[config.mk]
export PLATFORM = asap7
export DESIGN_NAME = addsub_sequencer
export DESIGN_NICKNAME = d
export VERILOG_FILES = /design/src/rtl/addsub_sequencer.sv
export SDC_FILE = /design/constraint.sdc
export NUM_CORES = 1
export LEC_CHECK = 0
export BUFFER_PORTS_ARGS = -buffer_cell BUFx2_ASAP7_75t_R
export CORE_MARGIN = 2
export CORE_UTILIZATION = 57
export CORNER = BC
export DETAILED_ROUTE_END_ITERATION = 10
export PLACE_DENSITY = 0.83
export SYNTH_ARGS = -nofsm -noshare
export SYNTH_HDL_FRONTEND = slang
export SYNTH_SLANG_ARGS = --single-unit
[constraint.sdc]
# times in ps, capacitances in fF
create_clock -name clock -period 280 [get_ports clock]
set_input_delay 28 -clock clock [delete_from_list [all_inputs] [get_ports clock]]
set_output_delay 28 -clock clock [all_outputs]
set_load 5 [all_outputs]
[src/rtl/addsub_sequencer.sv]
// Control FSM for the signed accumulate datapath: A +/- B +/- C +/- D with skippable operands.
// Result after SETTLE_CYCLES*(1+enabled operands)+1 cycles; start ignored while busy, result held until ack.
module addsub_sequencer #(
  parameter int SETTLE_CYCLES = 2
) (
  input  logic       clock,
  input  logic       reset,
  input  logic       start,
  input  logic [2:0] op_en,
  input  logic [2:0] op_sub,
  input  logic       ack,
  output logic       s0,
  output logic       s1,
  output logic       s2,
  output logic       addOrSub,
  output logic       done,
  output logic       busy,
  output logic       result_valid,
  output logic [1:0] step_count
);

  typedef enum logic [2:0] {IDLE, LOAD, STEP_B, STEP_C, STEP_D, FINISH} state_t;

  localparam logic [3:0] CNT_INIT = 4'(SETTLE_CYCLES - 1);

  state_t     r_state;
  logic [3:0] r_cnt;
  logic [2:0] r_en;
  logic [2:0] r_sub;
  logic       r_s0, r_s1, r_s2, r_aos, r_done, r_busy, r_rv;
  logic [1:0] r_step;
  state_t     w_nxt;

  // Next enabled operand after the current state, in B, C, D order.
  always_comb begin
    w_nxt = FINISH;
    case (r_state)
      LOAD:    w_nxt = r_en[0] ? STEP_B : r_en[1] ? STEP_C : r_en[2] ? STEP_D : FINISH;
      STEP_B:  w_nxt = r_en[1] ? STEP_C : r_en[2] ? STEP_D : FINISH;
      STEP_C:  w_nxt = r_en[2] ? STEP_D : FINISH;
      default: w_nxt = FINISH;
    endcase
  end

  always_ff @(posedge clock) begin
    if (reset) begin
      r_state <= IDLE;
      r_cnt   <= CNT_INIT;
      r_en    <= 3'b000;
      r_sub   <= 3'b000;
      r_s0    <= 1'b0;
      r_s1    <= 1'b0;
      r_s2    <= 1'b0;
      r_aos   <= 1'b1;
      r_done  <= 1'b1;
      r_busy  <= 1'b0;
      r_rv    <= 1'b0;
      r_step  <= 2'd0;
    end else begin
      case (r_state)
        IDLE: begin
          if (start) begin
            r_en    <= op_en;
            r_sub   <= op_sub;
            r_busy  <= 1'b1;
            r_cnt   <= CNT_INIT;
            r_state <= LOAD;
          end
        end
        LOAD, STEP_B, STEP_C, STEP_D: begin
          if (r_cnt != 4'd0) begin
            r_cnt <= r_cnt - 4'd1;
          end else begin
            if (r_state != LOAD) r_step <= r_step + 2'd1;
            r_cnt   <= CNT_INIT;
            r_state <= w_nxt;
            // Control word of the state being entered; FINISH keeps select and addOrSub.
            case (w_nxt)
              STEP_B: begin
                r_s0 <= 1'b1; r_done <= 1'b0; r_s2 <= 1'b0; r_s1 <= 1'b0; r_aos <= ~r_sub[0];
              end
              STEP_C: begin
                r_s0 <= 1'b1; r_done <= 1'b0; r_s2 <= 1'b0; r_s1 <= 1'b1; r_aos <= ~r_sub[1];
              end
              STEP_D: begin
                r_s0 <= 1'b1; r_done <= 1'b0; r_s2 <= 1'b1; r_s1 <= 1'b0; r_aos <= ~r_sub[2];
              end
              default: begin
                r_s0 <= 1'b1; r_done <= 1'b1; r_rv <= 1'b1;
              end
            endcase
          end
        end
        FINISH: begin
          if (ack) begin
            r_state <= IDLE;
            r_s0    <= 1'b0;
            r_s1    <= 1'b0;
            r_s2    <= 1'b0;
            r_aos   <= 1'b1;
            r_done  <= 1'b1;
            r_busy  <= 1'b0;
            r_rv    <= 1'b0;
            r_step  <= 2'd0;
          end
        end
        default: r_state <= IDLE;
      endcase
    end
  end

  assign s0           = r_s0;
  assign s1           = r_s1;
  assign s2           = r_s2;
  assign addOrSub     = r_aos;
  assign done         = r_done;
  assign busy         = r_busy;
  assign result_valid = r_rv;
  assign step_count   = r_step;

endmodule

[asap7_excerpts/config.mk]
# From asap7/config.mk (excerpt)
# A value set with ?= is a default, which the design's own settings replace.
export DONT_USE_CELLS          = *x1p*_ASAP7* *xp*_ASAP7*
export DONT_USE_CELLS          += SDF* ICG*
export IO_PLACER_H             ?= M4
export IO_PLACER_V             ?= M5
export PLACE_DENSITY ?= 0.60
export MIN_ROUTING_LAYER       ?= M2
export MIN_CLK_ROUTING_LAYER   ?= M4
export MAX_ROUTING_LAYER       ?= M7
[asap7_excerpts/tech.lef]
# From asap7/lef/asap7_tech_1x_201209.lef (excerpt)
LAYER M2
  TYPE ROUTING ;
  DIRECTION HORIZONTAL ;
  WIDTH 0.018 ;
  PITCH 0.045 0.036 ;
END M2
LAYER M3
  TYPE ROUTING ;
  DIRECTION VERTICAL ;
  PITCH 0.036 ;
  WIDTH 0.018 ;
END M3
LAYER M4
  TYPE ROUTING ;
  DIRECTION HORIZONTAL ;
  PITCH 0.048 ;
  WIDTH 0.024 ;
END M4
LAYER M5
  TYPE ROUTING ;
  DIRECTION VERTICAL ;
  PITCH 0.048 ;
  WIDTH 0.024 ;
END M5
LAYER M6
  TYPE ROUTING ;
  DIRECTION HORIZONTAL ;
  PITCH 0.064 ;
  WIDTH 0.032 ;
END M6
LAYER M7
  TYPE ROUTING ;
  DIRECTION VERTICAL ;
  PITCH 0.064 ;
  WIDTH 0.032 ;
  TYPE ROUTING ;
  DIRECTION VERTICAL ;
END M7
# From asap7/lef/asap7sc7p5t_28_R_1x_220121a.lef (excerpt)
SITE asap7sc7p5t
  CLASS CORE ;
  SIZE 0.054 BY 0.270 ;
END asap7sc7p5t
[asap7_excerpts/setRC.tcl]
# From asap7/setRC.tcl (excerpt)
# Resistance in kohm and capacitance in fF, per um of wire. Final timing uses extracted values instead.
set_layer_rc -layer M2 -resistance 4.62311E-02 -capacitance 1.84542E-01
set_layer_rc -layer M3 -resistance 3.63251E-02 -capacitance 1.53955E-01
set_layer_rc -layer M4 -resistance 2.03083E-02 -capacitance 1.89434E-01
set_layer_rc -layer M5 -resistance 1.93005E-02 -capacitance 1.71593E-01
set_layer_rc -layer M6 -resistance 1.18619E-02 -capacitance 1.76146E-01
set_layer_rc -layer M7 -resistance 1.25311E-02 -capacitance 1.47030E-01
set_wire_rc -signal -resistance 3.23151E-02 -capacitance 1.73323E-01
set_wire_rc -clock -resistance 5.13971E-02 -capacitance 1.44549E-01
[asap7_excerpts/cells.lib]
/* Parts of the Liberty data used for synthesis and timing (excerpt, values as in the source).
   Cells: for some kinds of gate, the type with the most instances after synthesis of the first run.
   Some cells of the worst setup path after synthesis of the first run are included. Some of that
   path's arcs have their delay table, with only the index points near the path's slews and loads.
   All files have the units and conditions of the first. Other cells, attributes and tables are
   omitted. */
/* asap7/lib/NLDM/asap7sc7p5t_AO_RVT_FF_nldm_211120.lib.gz */
library (asap7sc7p5t_AO_RVT_FF_nldm_211120) {
  delay_model : table_lookup;
  capacitive_load_unit (1,ff);
  leakage_power_unit : "1pW";
  time_unit : "1ps";
  voltage_unit : "1V";
  input_threshold_pct_fall : 50;
  input_threshold_pct_rise : 50;
  nom_temperature : 0;
  nom_voltage : 0.77;
  output_threshold_pct_fall : 50;
  output_threshold_pct_rise : 50;
  slew_lower_threshold_pct_fall : 10;
  slew_lower_threshold_pct_rise : 10;
  slew_upper_threshold_pct_fall : 90;
  slew_upper_threshold_pct_rise : 90;
  operating_conditions (PVT_0P77V_0C) {
    process : 1;
    temperature : 0;
    voltage : 0.77;
  }
  cell (AO21x1_ASAP7_75t_R) {
    area : 0.08748;
    leakage_power () {
      value : 82.0151;
    }
    pin (Y) {
      direction : output;
      function : "(A1 * A2) + (B)";
    }
    pin (A1) {
      direction : input;
      capacitance : 0.620008;
      rise_capacitance : 0.620008;
      fall_capacitance : 0.611597;
    }
    pin (A2) {
      direction : input;
      capacitance : 0.634173;
      rise_capacitance : 0.634173;
      fall_capacitance : 0.634001;
    }
    pin (B) {
      direction : input;
      capacitance : 0.634463;
      rise_capacitance : 0.626818;
      fall_capacitance : 0.634463;
    }
  }
}
/* asap7/lib/NLDM/asap7sc7p5t_INVBUF_RVT_FF_nldm_220122.lib.gz */
library (asap7sc7p5t_INVBUF_RVT_FF_nldm_211120) {
  lu_table_template (delay_template_7x7_x1) {
    variable_1 : input_net_transition;
    variable_2 : total_output_net_capacitance;
  }
  cell (INVx1_ASAP7_75t_R) {
    area : 0.04374;
    leakage_power () {
      value : 32.6162;
    }
    pin (Y) {
      direction : output;
      function : "!A";
      timing () {
        related_pin : "A";
        timing_sense : negative_unate;
        timing_type : combinational;
        cell_rise (delay_template_7x7_x1) {
          index_1 ("10, 20, 40, 80");
          index_2 ("2.88, 5.76");
          values ( \
            "12.5882, 20.1878", \
            "16.0743, 23.6779", \
            "21.4407, 30.6086", \
            "28.861, 41.2033" \
          );
        }
      }
    }
    pin (A) {
      direction : input;
      capacitance : 0.683716;
      rise_capacitance : 0.683678;
      fall_capacitance : 0.683716;
    }
  }
}
/* asap7/lib/NLDM/asap7sc7p5t_OA_RVT_FF_nldm_211120.lib.gz */
library (asap7sc7p5t_OA_RVT_FF_nldm_211120) {
  lu_table_template (delay_template_7x7_x1) {
    variable_1 : input_net_transition;
    variable_2 : total_output_net_capacitance;
  }
  cell (OA21x2_ASAP7_75t_R) {
    area : 0.10206;
    pin (Y) {
      direction : output;
      function : "(A1 * B) + (A2 * B)";
      timing () {
        related_pin : "A2";
        timing_sense : positive_unate;
        timing_type : combinational;
        cell_rise (delay_template_7x7_x1) {
          index_1 ("5, 10, 20");
          index_2 ("1.44, 2.88");
          values ( \
            "15.2143, 17.7537", \
            "16.5926, 19.1316", \
            "19.3188, 21.8512" \
          );
        }
      }
    }
    pin (A1) {
      direction : input;
      capacitance : 0.618357;
      rise_capacitance : 0.61012;
      fall_capacitance : 0.618357;
    }
    pin (A2) {
      direction : input;
      capacitance : 0.64849;
      rise_capacitance : 0.64849;
      fall_capacitance : 0.648421;
    }
    pin (B) {
      direction : input;
      capacitance : 0.636321;
      rise_capacitance : 0.636321;
      fall_capacitance : 0.629252;
    }
  }
}
/* asap7/lib/NLDM/asap7sc7p5t_SIMPLE_RVT_FF_nldm_211120.lib.gz */
library (asap7sc7p5t_SIMPLE_RVT_FF_nldm_250407) {
  lu_table_template (delay_template_7x7) {
    variable_1 : input_net_transition;
    variable_2 : total_output_net_capacitance;
  }
  cell (AND3x1_ASAP7_75t_R) {
    area : 0.08748;
    cell_leakage_power : 64.4823;
    leakage_power () {
      value : 64.4823;
    }
    pin (Y) {
      direction : output;
      function : "(A * B * C)";
      timing () {
        related_pin : "C";
        timing_sense : positive_unate;
        timing_type : combinational;
        cell_rise (delay_template_7x7) {
          index_1 ("20, 40");
          index_2 ("0.72, 1.44, 2.88");
          values ( \
            "19.0026, 21.6116, 26.0782", \
            "20.7297, 23.4116, 27.9541" \
          );
        }
      }
    }
    pin (A) {
      direction : input;
      capacitance : 0.653322;
      rise_capacitance : 0.652422;
      fall_capacitance : 0.653322;
    }
    pin (B) {
      direction : input;
      capacitance : 0.612447;
      rise_capacitance : 0.612447;
      fall_capacitance : 0.601276;
    }
    pin (C) {
      direction : input;
      capacitance : 0.645417;
      rise_capacitance : 0.645417;
      fall_capacitance : 0.633478;
    }
  }
  cell (NAND2x1_ASAP7_75t_R) {
    area : 0.08748;
    cell_leakage_power : 73.0228;
    leakage_power () {
      value : 73.0228;
    }
    pin (Y) {
      direction : output;
      function : "(!A) + (!B)";
    }
    pin (A) {
      direction : input;
      capacitance : 1.07898;
      rise_capacitance : 1.07898;
      fall_capacitance : 1.04531;
    }
    pin (B) {
      direction : input;
      capacitance : 1.08055;
      rise_capacitance : 1.07894;
      fall_capacitance : 1.08055;
    }
  }
}
/* asap7/lib/NLDM/asap7sc7p5t_SEQ_RVT_FF_nldm_220123.lib */
library (asap7sc7p5t_SEQ_RVT_FF_nldm_220123) {
  lu_table_template (delay_template_7x7) {
    variable_1 : input_net_transition;
    variable_2 : total_output_net_capacitance;
  }
  cell (DFFHQNx1_ASAP7_75t_R) {
    area : 0.2916;
    leakage_power () {
      value : 150.698;
    }
    pin (QN) {
      direction : output;
      function : "IQN";
      timing () {
        related_pin : "CLK";
        timing_sense : non_unate;
        timing_type : rising_edge;
        cell_fall (delay_template_7x7) {
          index_1 ("5, 10, 20");
          index_2 ("2.88, 5.76");
          values ( \
            "41.5655, 50.4255", \
            "43.095, 51.954", \
            "45.8049, 54.6668" \
          );
        }
      }
    }
    pin (CLK) {
      direction : input;
      capacitance : 0.52201;
      rise_capacitance : 0.517449;
      fall_capacitance : 0.52201;
    }
    pin (D) {
      direction : input;
      capacitance : 0.62135;
      rise_capacitance : 0.62135;
      fall_capacitance : 0.619256;
    }
    ff (IQN,IQNN) {
      clocked_on : "CLK";
      next_state : "!D";
    }
  }
}
Cells and area after synthesis of the first run, for the excerpt's cell types.
Cells by type: DFFHQNx1 (number 22, area 6.415 um^2); INVx1 (number 18, area 0.787 um^2); AO21x1 (number 13, area 1.137 um^2); NAND2x1 (number 13, area 1.137 um^2); AND3x1 (number 9, area 0.787 um^2); OA21x2 (number 8, area 0.816 um^2); types not in the excerpt (26) (number 56, area 6.605 um^2); all cells (number 139, area 17.686 um^2).

Slew, load and delay along the worst setup path after synthesis of the first run. No wires, ideal clock.

Path type: register to register. Launch clock arrival: 0.0 ps.

Arc by arc: DFFHQNx1 (timing arc CLK->QN, edges rise->fall, input slew 0.0 ps, load 5.44 fF, arc delay 47.9 ps); INVx1 (timing arc A->Y, edges fall->rise, input slew 36.7 ps, load 5.34 fF, arc delay 28.2 ps); AND3x1 (timing arc C->Y, edges rise->rise, input slew 38.4 ps, load 2.56 fF, arc delay 26.8 ps); OA21x2 (timing arc A1->Y, edges rise->rise, input slew 20.1 ps, load 4.09 fF, arc delay 24.5 ps); AND4x2 (timing arc C->Y, edges rise->rise, input slew 16.5 ps, load 4.26 fF, arc delay 33.5 ps); AND3x1 (timing arc B->Y, edges rise->rise, input slew 20.7 ps, load 0.65 fF, arc delay 19.4 ps); OA21x2 (timing arc A2->Y, edges rise->rise, input slew 9.2 ps, load 0.62 fF, arc delay 14.9 ps).

Data arrival time: 195.2 ps. Data required time: 265.0 ps. Slack: 69.7 ps.

==> results list, run 1 <==
- Run status: complete, no violations
- Data arrives at the worst endpoint at 250 ps.
- For hold timing, the worst endpoint is r_sub[2]$_SDFFE_PP0P_.
* Input/output buffers: 18
* Number of hold buffers added after cts: 0
- Synthesis instantiated 32 different standard cells from the library.
* Die width: 9.57 µm
- Fraction of registers with async set/reset: 0%
- Setup CP Type: reg2reg
- In the final timing run, aggregate negative setup slack is 0 ps.
- Max cap viols: 0
- Fin. Hold Viols: 0
* Startpoint of the worst-slack reg-to-reg timing path: r_state[2]$_SDFFE_PP0P_
* Global-route total usage across every layer: roughly 4.4%
- Summed over all layers, the global routing overflow is 0.
* Post-synthesis cell type with the largest combined area: DFFHQNx1
- The internal portion of the total power is 0.384 mW.
- The final count of pins violating max slew is 0.
* Layout Skew: 2.76 ps
* Top Ports: 19
- For this run, the leading register cell type out of synthesis is DFFHQNx1.
- Die area: between 90 and 100 µm²
- Kind of start point of the critical path: flip-flop
* Post-Synthesis Cells: 139
* Worst slew pin tran: 73.3 ps
- After layout, the design draws a total of between 0.6 and 0.7 mW.
- Peak fanout along the critical path: 10
- Mean routed wirelength per cell: 1.64 µm
* Proportion of layout cells with a drive suffix above 1: 34.8%
* Share of the core filled with cells in the final layout: approximately 67%
* HP Start: op_sub[2]
* Largest cells by area after synthesis: DFFHQNx1, AO21x1, NAND2x1
- Wire length of the first global-routing pass: 525 µm
- Initial Util: 59.5%
* Number of flip-flops and latches in the synthesized netlist: 22
- The clock drives 22 sinks.
- Cell area after placement: 19.6 µm²
- Setup violations remaining at the end of the flow were counted as 0.
- In the post-synthesis netlist, the cell with the most instances is DFFHQNx1.
- Portion of the post-synthesis area used by sequential elements: a little over a third
- Post-route standard cell area excluding fillers: 19.8 µm²
- The area growth from synthesis to layout is 12.0%.
- Number of vias per cell: 6.37
- Summing the areas of all and, or, nand and nor instances in the mapped netlist gives 25.6% of the synthesized area.
- For this run, design rule violations remaining after detail routing come to 0.
- The core region is 29.7 µm².
* Synthesized area divided by synthesized cell count: about 0.13 µm²
- Gate power share: 59.5%
- Uppermost signal routing layer after detailed routing: M5
* Peak Freq: 4510 MHz
- The count of nets left with antenna violations once routing finished came out at 0.
- Final weighted congestion of routability-driven global placement: 0.537
* Switching part of the total: 42.4%
- Crit path cell chain: INVx2 -> AND3x1 -> OA21x2 -> AND4x2 -> AND3x1 -> OA21x2
- Largest voltage drop on the vdd net: 0.0144 V
- Of the total synthesized cell area, the portion taken by XOR and XNOR cells is 3.71%.
- The clock passes through at most 2 buffers.
* Clock latency on the worst-skew pair: 35 ps
- In this run the power spent charging and discharging nets is 0.283 mW.
* Detailed Routing Iterations Pass 1: 3
- Buffers inserted during clock tree synthesis total 3.
- Wire length on M2: 111 µm
* Worst Hold Slack: around 10 ps
- Clock-pin slew was measured on the worst setup and hold paths at between 20 and 30 ps.
- Number of global-route vias before repair: 1170
- Drt initial violations: 44
- In this run the post-CTS setup repair buffer count came out at 0.
* Tightest slew margin relative to the limit: a little under 80%
- Of the total power, the clock network draws 7.5%.
- Number of warning messages in the yosys log: 1
* Clock Tree Root: BUFx2
* HP Class: in2reg
- After synthesis, the largest family of logic cells by area is compound AO/OA/AOI/OAI gates.
- Post-detail-place hpwl: 251 µm
* Static Leak: 12.3 nW
- Hold Path Stages: 2
* Fraction of post-synthesis cell area in the top cell type by area: 36.3%
- Summed over all layers, the routed wires come to 320 µm.
- Entering global routing, the biggest net connects 14 pins.
* M3 WL: 165 µm
- 0 antenna diodes ended up in the layout.
- The worst register-to-register path ends at s2$_SDFFE_PP0P_.
- Number of nets in the layout: 167
- Number of nets produced by synthesis: 149
- Final Cycle Share: 79.2%
* Reg power frac: between 30% and 40%
- Adder-cell area share of the yosys netlist: 0%
* Post_cts resized: 0
- In this run the number of H-tree levels came out at 1.
* Worst Setup End Kind: flip-flop
- Unrepaired setup endpoints after global routing: false
* Peak per-stage delay on the critical path: 68 ps
- Die extent in y: 9.57 µm
- Clock tree from TritonCTS: done
- P per Cell Area: ~34000 nW/µm²
* Total via count in the routed design: 1242
* R2R Setup Slk: 58 ps
- Worst r2r path cells: 6
* Final worst path period need: 222 ps
- Total length of routed M4 wires: 30 µm
* Data required time of the critical path: 308 ps
* Post-synthesis cell area: 17.7 µm²
- Fraction of the mapped netlist area in compound gates: 26.4%
* Core Rows: 20
- In the synthesized netlist, the cells that appear most often are DFFHQNx1, INVx1, AO21x1, NAND2x1, AND3x1.
- Among all stages on the critical path, the largest delay is contributed by DFFHQNx1.
-- kinds of logic after synthesis --
group / after synthesis
flip-flops: 22
buffers and inverters: 24
AND/OR/NAND/NOR: 47
AO/OA/AOI/OAI: 42
XOR/XNOR: 4
-- layout make-up --
class,instances,area [µm²]
Fill cell,159,9.94
Multi-Input combinational cell,93,9.84
Sequential cell,22,6.42
Timing Repair Buffer,18,1.31
Tap cell,40,1.17
Inverter,19,0.846
Clock buffer,3,0.219
-- per-stage QoR --
stage / cells / setup slack, ps
floorplan: 139 / 69.7
detailed placement: 192 / 58.7
global route: 195 / 51.8
CTS: 195 / 60.3
global placement: 192 / 61.2
finish: 195 / 58.2
-- metal layers --
metal,GRT usage (%),up-vias
M1,-,509
M2,8.12,658
M3,9.54,59
M4,2.04,16
M5,1.56,0
M6,0,0
M7,0,-
-- layout by cell type, fill, tap and decap left out, drive strengths merged, types with 2 or more instances in the layout --
cell type  instances
NAND2             14
NOR2               4
AO21              14
AND2               2
OAI21              2
AOI21              7
OA21               8
OR2                4
INV               19
AND3               9
BUF               21
OR3                7
OA211              7
OR4                2
DFFHQN            22
XNOR2              3
AND4               3
-- worst max-delay path, delay by kind of cell, from the launching register on --
kind            cells  cell delay, ps
simple gates        3              82
flops               1              68
buf+inv             1              22
compound gates      2              41
-- sequential cells by signal, indices dropped and copies added, names as in the netlist --
signal        flops
r_cnt             4
r_en              3
r_state           3
r_sub             3
step_count        2
addOrSub          1
busy              1
done              1
result_valid      1
s0                1
s1                1
s2                1
-- how the worst max path moves through the flow --
| stage | startpoint | endpoint |
|---|---|---|
| floorplan | r_state[0]$_SDFFE_PP0P_ | s2$_SDFFE_PP0P_ |
| global placement | r_state[2]$_SDFFE_PP0P_ | s2$_SDFFE_PP0P_ |
| detailed placement | r_state[2]$_SDFFE_PP0P_ | s2$_SDFFE_PP0P_ |
| CTS | r_state[2]$_SDFFE_PP0P_ | s2$_SDFFE_PP0P_ |
| global route | r_state[2]$_SDFFE_PP0P_ | s2$_SDFFE_PP0P_ |
| finish | r_state[2]$_SDFFE_PP0P_ | s2$_SDFFE_PP0P_ |
-- power groups by stage --
stage | combinational, mW | clock (mW) | sequential [mW]
after floorplan | 0.384 | 0 | 0.212
after global placement | 0.391 | 0 | 0.225
after detailed placement | 0.395 | 0 | 0.226
after CTS | 0.397 | 0.0505 | 0.221
after global routing | 0.413 | 0.0529 | 0.223
final | 0.397 | 0.0499 | 0.221
Note: power is estimated with default switching activity, not from simulation.
==> run 2, diff against run 1 <==
clock period = 224 ps   (was 280 ps; I/O delays follow)
==> results list, run 2 (synthesis results as in run 1) <==
- The final-layout setup total negative slack came to 0 ps (unchanged).
- Peak fanout along the critical path: 10 (unchanged)
* Global-route total usage across every layer: 4.45% (+0.053 points)
- The worst clock skew was 2.61 ps (-0.153 ps).
* Static Leak: 13.0 nW (+5.7%)
- Proportion of layout cells with a drive suffix above 1: 37.3% (+2.4 points)
* Post-DRT Antenna Nets: 0 (unchanged)
- The number of clock buffers inserted by TritonCTS came to 3 (unchanged).
- Commonest cells after routing, fill and taps aside: DFFHQNx1, BUFx2, INVx1
- HP Class: in2reg
- Gate power share: 60.6% (+1.1 points)
- Arrival time of the worst setup path: 235 ps (-15 ps)
* Peak Freq: 4840 MHz (+7.4%)
* Post-detail-place hpwl: 259 µm (+3.1%)
* Total length of routed M4 wires: 36 µm (+20%)
- Wire length of the first global-routing pass: 533 µm (+1.5%)
* Number of nets in the layout: 172 (+3.0%)
* Bufs and invs on worst path: 0 (-1)
- The worst setup path is captured at a flip-flop.
- Wire length on M2: 107 µm (-3.6%)
- The data required time at the worst endpoint came to 252 ps (-56 ps).
- Tightest slew margin relative to the limit: 80.0% (+2.9 points)
* Fin. Hold Viols: 0 (unchanged)
* Die width: 9.57 µm (unchanged)
* Max cap viols: 0 (unchanged)
* Post CTS Setup Buffer Count: 0 (unchanged)
- H-tree levels: 1 (unchanged)
- The count of instances resized after the clock tree is built is 0 (unchanged).
- Hold Path Stages: 2 (unchanged)
- Share of the core filled with cells in the final layout: 68.4% (+1.9 points)
* Worst r2r path cells: 6 (unchanged)
- The pin count of the biggest net entering global routing was 14 (unchanged).
* Sw Pwr: 0.358 mW (+27%)
* Drt initial violations: 18 (-59%)
* Initial Util: 59.5% (unchanged)
* P per Cell Area: 42300 nW/µm² (+26%)
- The mean routed wirelength per cell came to 1.58 µm (-3.6%).
- The CTS sink count came to 22 (unchanged).
- Number of DRC violations after detailed routing: 0 (unchanged)
* Unrepaired setup endpoints after global routing: false
- The overflow left after global routing came to 0 (unchanged).
* Destination of the worst hold path: r_sub[0]$_SDFFE_PP0P_
* Maximum root-to-sink buffer count: 2 (unchanged)
* Number of vias per cell: 6.36 (-0.17%)
- The number of placement rows came to 20 (unchanged).
- The worst setup path is of the reg2reg kind.
- The switching part of the total is 41.6% (-0.84 points).
* Number of instances in the placed design: 197 (+2.6%)
* Peak per-stage delay on the critical path: 57 ps (-12 ps)
- The worst ir drop on vdd was 0.0201 V (+39%).
- Number of global-route vias before repair: 1232 (+5.3%)
- The fraction of power consumed by sequential logic is 30.7% (-2.4 points).
- Clock tree from TritonCTS: done
* Max-slew violation count: 0 (unchanged)
* R2R Setup Slk: 18 ps (-41 ps)
- The die outline height is 9.57 µm (unchanged).
- Final Instance Count excl. Fillers: 201 (+3.1%)
* Clock Tree Root: BUFx2
- The fraction of the cycle the final worst path needs came to 92.2% (+13 points).
- The via count is 1278 (+2.9%).
- The worst register-to-register path begins at r_state[1]$_SDFFE_PP0P_.
- Cell Int Power: 0.504 mW (+31%)
- The total length of routed wires came to 318 µm (-0.63%).
* Top Ports: 19 (unchanged)
* Kind of start point of the critical path: flip-flop
- Antenna diode count: 0 (unchanged)
- The worst register-to-register path ends at s2$_SDFFE_PP0P_.
- The proportion of power drawn by the clock network came to 8.7% (+1.2 points).
* Run status: complete, no violations
- Relative to the synthesized area, the layout overhead comes to 15.1%.
* Crit path cell chain: AND2x4 -> XNOR2x1 -> AO21x2 -> AND4x2 -> AND3x1 -> OA21x2
* Final setup violating endpoints: 0 (unchanged)
* Final weighted congestion of routability-driven global placement: 0.533 (-0.65%)
- Most common cell after layout, fill and taps aside: DFFHQNx1
- The time the final worst path needs with I/O delays and setup was 206 ps (-15.4 ps).
- Clock latency on the worst-skew pair: 35 ps (about the same)
- Detailed Routing Iterations Pass 1: 3 (unchanged)
* Clk pin slew, worst setup/hold paths: 28 ps (about the same)
* HP Start: op_sub[0]
* Number of hold buffers added after cts: 0 (unchanged)
- The slowest stage of the critical path is the DFFHQNx1 cell.
- The area of the core was 29.7 µm² (unchanged).
* M3 WL: 163 µm (-1.2%)
- Ranked by flip-flop count, first place goes to r_cnt.
* Worst slew pin tran: 64.1 ps (-9.28 ps)
- Die area: 91.6 µm² (unchanged)
- The number of flip-flops under the largest register name is 4 (unchanged).
* Gate family responsible for the most delay along the worst path: simple AND/OR/NAND/NOR gates
- Input/output buffers: 18 (unchanged)
-- run 2: cell count changes in the layout (fill, tap and decap cells not counted), sizes merged --
cell / before / now
BUF: 21 / 27
-- run 2: worst max-delay path by stage --
stage	cells after the start	from	to
after floorplan	6	r_state[0]$_SDFFE_PP0P_	s2$_SDFFE_PP0P_
after global placement	6	r_state[1]$_SDFFE_PP0P_	s2$_SDFFE_PP0P_
after detailed placement	6	r_state[1]$_SDFFE_PP0P_	s2$_SDFFE_PP0P_
after CTS	6	r_state[1]$_SDFFE_PP0P_	s2$_SDFFE_PP0P_
after global routing	6	r_state[1]$_SDFFE_PP0P_	s2$_SDFFE_PP0P_
final	6	r_state[1]$_SDFFE_PP0P_	s2$_SDFFE_PP0P_
-- run 2: power by group through the flow --
| stage | Sequential (mW) | Combinational (mW) | Clock (mW) |
|---|---|---|---|
| finish | 0.264 | 0.522 | 0.0752 |
| global route | 0.267 | 0.545 | 0.0800 |
| CTS | 0.265 | 0.524 | 0.0758 |
| detailed placement | 0.271 | 0.522 | 0 |
| global placement | 0.271 | 0.516 | 0 |
| floorplan | 0.265 | 0.480 | 0 |
-- run 2: area by class of cell --
cell class,count,area (µm²)
Clock buffer,4,0.335
Fill cell,148,9.39
Inverter,19,0.846
Multi-Input combinational cell,93,9.84
Sequential cell,22,6.42
Tap cell,40,1.17
Timing Repair Buffer,23,1.75
-- run 2: metrics by stage --
stage / worst slack [ps] / hold slack, ps / power, mW / area [µm²]
after floorplan: 13.7 / 26.4 / 0.745 / 17.7
after global placement: 21.8 / 35.9 / 0.786 / 20.0
after detailed placement: 17.6 / 36.9 / 0.794 / 20.0
after CTS: 19.1 / 4.21 / 0.865 / 20.4
after global routing: 13.4 / 2.49 / 0.892 / 20.4
final: 17.5 / 4.17 / 0.862 / 20.4
-- run 2: routing by layer --
metal | track usage [%] | share of wire (%) | vias up
M6 | 0 | 0 | 0
M2 | 8.74 | 34 | 670
M4 | 2.27 | 11 | 16
M1 | - | - | 520
M3 | 9.24 | 51 | 72
M7 | 0 | 0 | -
M5 | 1.33 | 3.1 | 0
-- run 2: worst reg2reg max path, delay by kind of cell, from the launching register on --
family,cells,stage delay (ps)
AO/OA/AOI/OAI,2,43
XOR/XNOR,1,19
flip-flops,1,57
AND/OR/NAND/NOR,3,81
==> run 3, diff against run 2 <==
CORE_UTILIZATION = 61   (was 57)
PLACE_DENSITY = 0.87   (was 0.83)
clock period = 260 ps   (was 224 ps; I/O delays follow)
==> results list, run 3 (synthesis results as in run 1) <==
- Peak fanout along the critical path: 8 (-2)
- Initial Util: 65.1% (+5.7 points)
- The average via count per standard cell came to 6.32 (-0.55%).
- TritonCTS built the clock tree.
- The number of setup buffers added after CTS came to 0 (unchanged).
- Mean routed wirelength per cell: 1.52 µm (-3.7%)
- The number of flip-flops under the largest register name came to 4 (unchanged).
- Post-detail-place hpwl: 238 µm (-7.9%)
- The DRC violation count after routing was 0 (unchanged).
- Commonest cells after routing, fill and taps aside: DFFHQNx1, BUFx2, INVx1
* Bufs and invs on worst path: 1 (+1)
* Final weighted congestion of routability-driven global placement: 0.528 (-0.99%)
- The first-pass GRT wire length was 502 µm (-5.8%).
- The number of H-tree levels was 1 (unchanged).
- The fraction of the cycle the final worst path needs was 84.4% (-7.8 points).
* Die area: 88.1 µm² (-3.8%)
* Run status: complete, no violations
* Final setup violating endpoints: 0 (unchanged)
- The cell area after placement was 19.6 µm² (-2.0%).
- Drt initial violations: 46 (+28)
* Largest net degree at the start of global routing: 14 (unchanged)
- Die extent in y: 9.38 µm (-1.9%)
* Clock Tree Root: BUFx2
- Maximum root-to-sink buffer count: 2 (unchanged)
* Static Leak: 12.5 nW (-3.7%)
* Smallest setup slack after layout: 40.5 ps (+23.0 ps)
- The worst hold path terminates at r_sub[2]$_SDFFE_PP0P_.
* Post-route standard cell area excluding fillers: 19.9 µm² (-2.0%)
* Data required time of the critical path: 290 ps (+37 ps)
* Final Instance Count excl. Fillers: 195 (-3.0%)
- Post-DRT Antenna Nets: 0 (unchanged)
* Number of instances in the placed design: 191 (-3.0%)
* Syn-to-layout area delta: 12.8%
* Tightest slew margin relative to the limit: 80.5% (+0.53 points)
* Peak per-stage delay on the critical path: 57 ps (about the same)
- Antenna diode count: 0 (unchanged)
* Register bank with the most flops: r_cnt
- Crit Reg-Reg Endpoint: s2$_SDFFE_PP0P_
- Setup CP Type: reg2reg
* Hold Path Stages: 2 (unchanged)
- Fin. Hold Viols: 0 (unchanged)
* HP Class: in2reg
- The depth of the worst register-to-register path came to 6 (unchanged).
- The number of hold buffers added after cts was 0 (unchanged).
* Drt total wl: 297 µm (-6.6%)
- Final worst path period need: 219 ps (+13.0 ps)
* Largest voltage drop on the vdd net: 0.0200 V (about the same)
- Clock latency on the worst-skew pair: 35 ps (about the same)
- Max-slew violation count: 0 (unchanged)
- Number of sinks on the clock net: 22 (unchanged)
* Layout Skew: 2.75 ps (+0.145 ps)
- The area of the core is 27.1 µm² (-8.7%).
- The number of buffer cells added on primary ports came to 18 (unchanged).
- Total via count in the routed design: 1233 (-3.5%)
- Clk pin slew, worst setup/hold paths: 28 ps (about the same)
* Post-Place Worst Slack: 39.5 ps (+22.0 ps)
* Proportion of layout cells with a drive suffix above 1: 35.7% (-1.6 points)
- The count of instances resized after the clock tree is built is 0 (unchanged).
- The number of placement rows came to 19 (-5.0%).
- The detailed-routing iteration count for the pre-antenna-repair pass is 3 (unchanged).
* Startpoint of the worst-slack reg-to-reg timing path: r_state[0]$_SDFFE_PP0P_
- Worst Setup End Kind: flip-flop
- Remaining global-route overflow: 0 (unchanged)
* R2R Setup Slk: 41 ps (+23 ps)
- Number of global-route vias before repair: 1183 (-4.0%)
* Top Ports: 19 (unchanged)
* Worst slew pin tran: 62.4 ps (-1.68 ps)
* Kind of start point of the critical path: flip-flop
* Unrepaired setup endpoints after global routing: false
- The total track usage was 4.22% (-0.23 points).
- The startpoint identified for the worst hold timing path is op_sub[2].
* Number of nets in the layout: 168 (-2.3%)
- Most common cell after layout, fill and taps aside: DFFHQNx1
- The chip width is 9.38 µm (-1.9%).
- P per Cell Area: 36600 nW/µm² (-14%)
* Slowest cell on the critical path: DFFHQNx1
* Arrival time of the worst setup path: 249 ps (+14 ps)
* Inserted Clock Buffers: 3 (unchanged)
- Gate family responsible for the most delay along the worst path: simple AND/OR/NAND/NOR gates
- Max cap viols: 0 (unchanged)
- The signal on the critical path passes through INVx1 -> AND3x1 -> OA21x2 -> AND4x2 -> AND3x1 -> OA21x2.
- The timing-limited maximum frequency was 4560 MHz (-5.9%).
* Total Negative Setup Slacks: 0 ps (unchanged)
* WP depth: 6 (unchanged)
## run 3: cell types whose count changed in the layout (fill, tap and decap cells not counted), sizes merged
cell,before,now
BUF,27,23
## run 3: layout make-up
class / count / area, µm²
sequential: 22 / 6.42
timing repair buffer: 19 / 1.40
tap: 38 / 1.11
multi-input combinational: 93 / 9.84
inverter: 19 / 0.846
clock buffer: 4 / 0.335
fill: 154 / 7.20
## run 3: routing by layer
layer,vias up,GRT usage [%],wire length [µm]
M1,512,-,-
M2,627,8.47,106
M3,77,8.83,148
M4,17,2.02,32
M5,0,1.07,9
M6,0,0,0
M7,-,0,0
## run 3: where the power goes
group          internal, mW  total, mW  leakage (nW)  switching [mW]
Clock                0.0250     0.0640         0.217          0.0390
Combinational         0.205      0.436          8.85           0.231
Sequential            0.196      0.229          3.48          0.0333
## run 3: how the worst max path moves through the flow
stage / slack (ps) / startpoint / endpoint
after global placement: 43 / r_state[0]$_SDFFE_PP0P_ / s2$_SDFFE_PP0P_
after CTS: 43 / r_state[0]$_SDFFE_PP0P_ / s2$_SDFFE_PP0P_
after detailed placement: 40 / r_state[0]$_SDFFE_PP0P_ / s2$_SDFFE_PP0P_
after global routing: 36 / r_state[0]$_SDFFE_PP0P_ / s2$_SDFFE_PP0P_
final: 41 / r_state[0]$_SDFFE_PP0P_ / s2$_SDFFE_PP0P_
after floorplan: 50 / r_state[0]$_SDFFE_PP0P_ / s2$_SDFFE_PP0P_
## run 3: metrics by stage
stage	util, %	total power, mW	hold WS, ps
global placement	72.2	0.666	36.1
detailed placement	72.2	0.671	36.6
global route	73.5	0.755	7.11
floorplan	-	0.642	30.0
CTS	73.5	0.731	8.61
finish	73.5	0.730	8.65
## run 3: worst reg2reg max path, delay by kind of cell, from the launching register on
family	cells	stage delay, ps
and+or+nand+nor	3	85
DFF	1	57
AOI/OAI and AO/OA	2	41
buffers and inverters	1	32
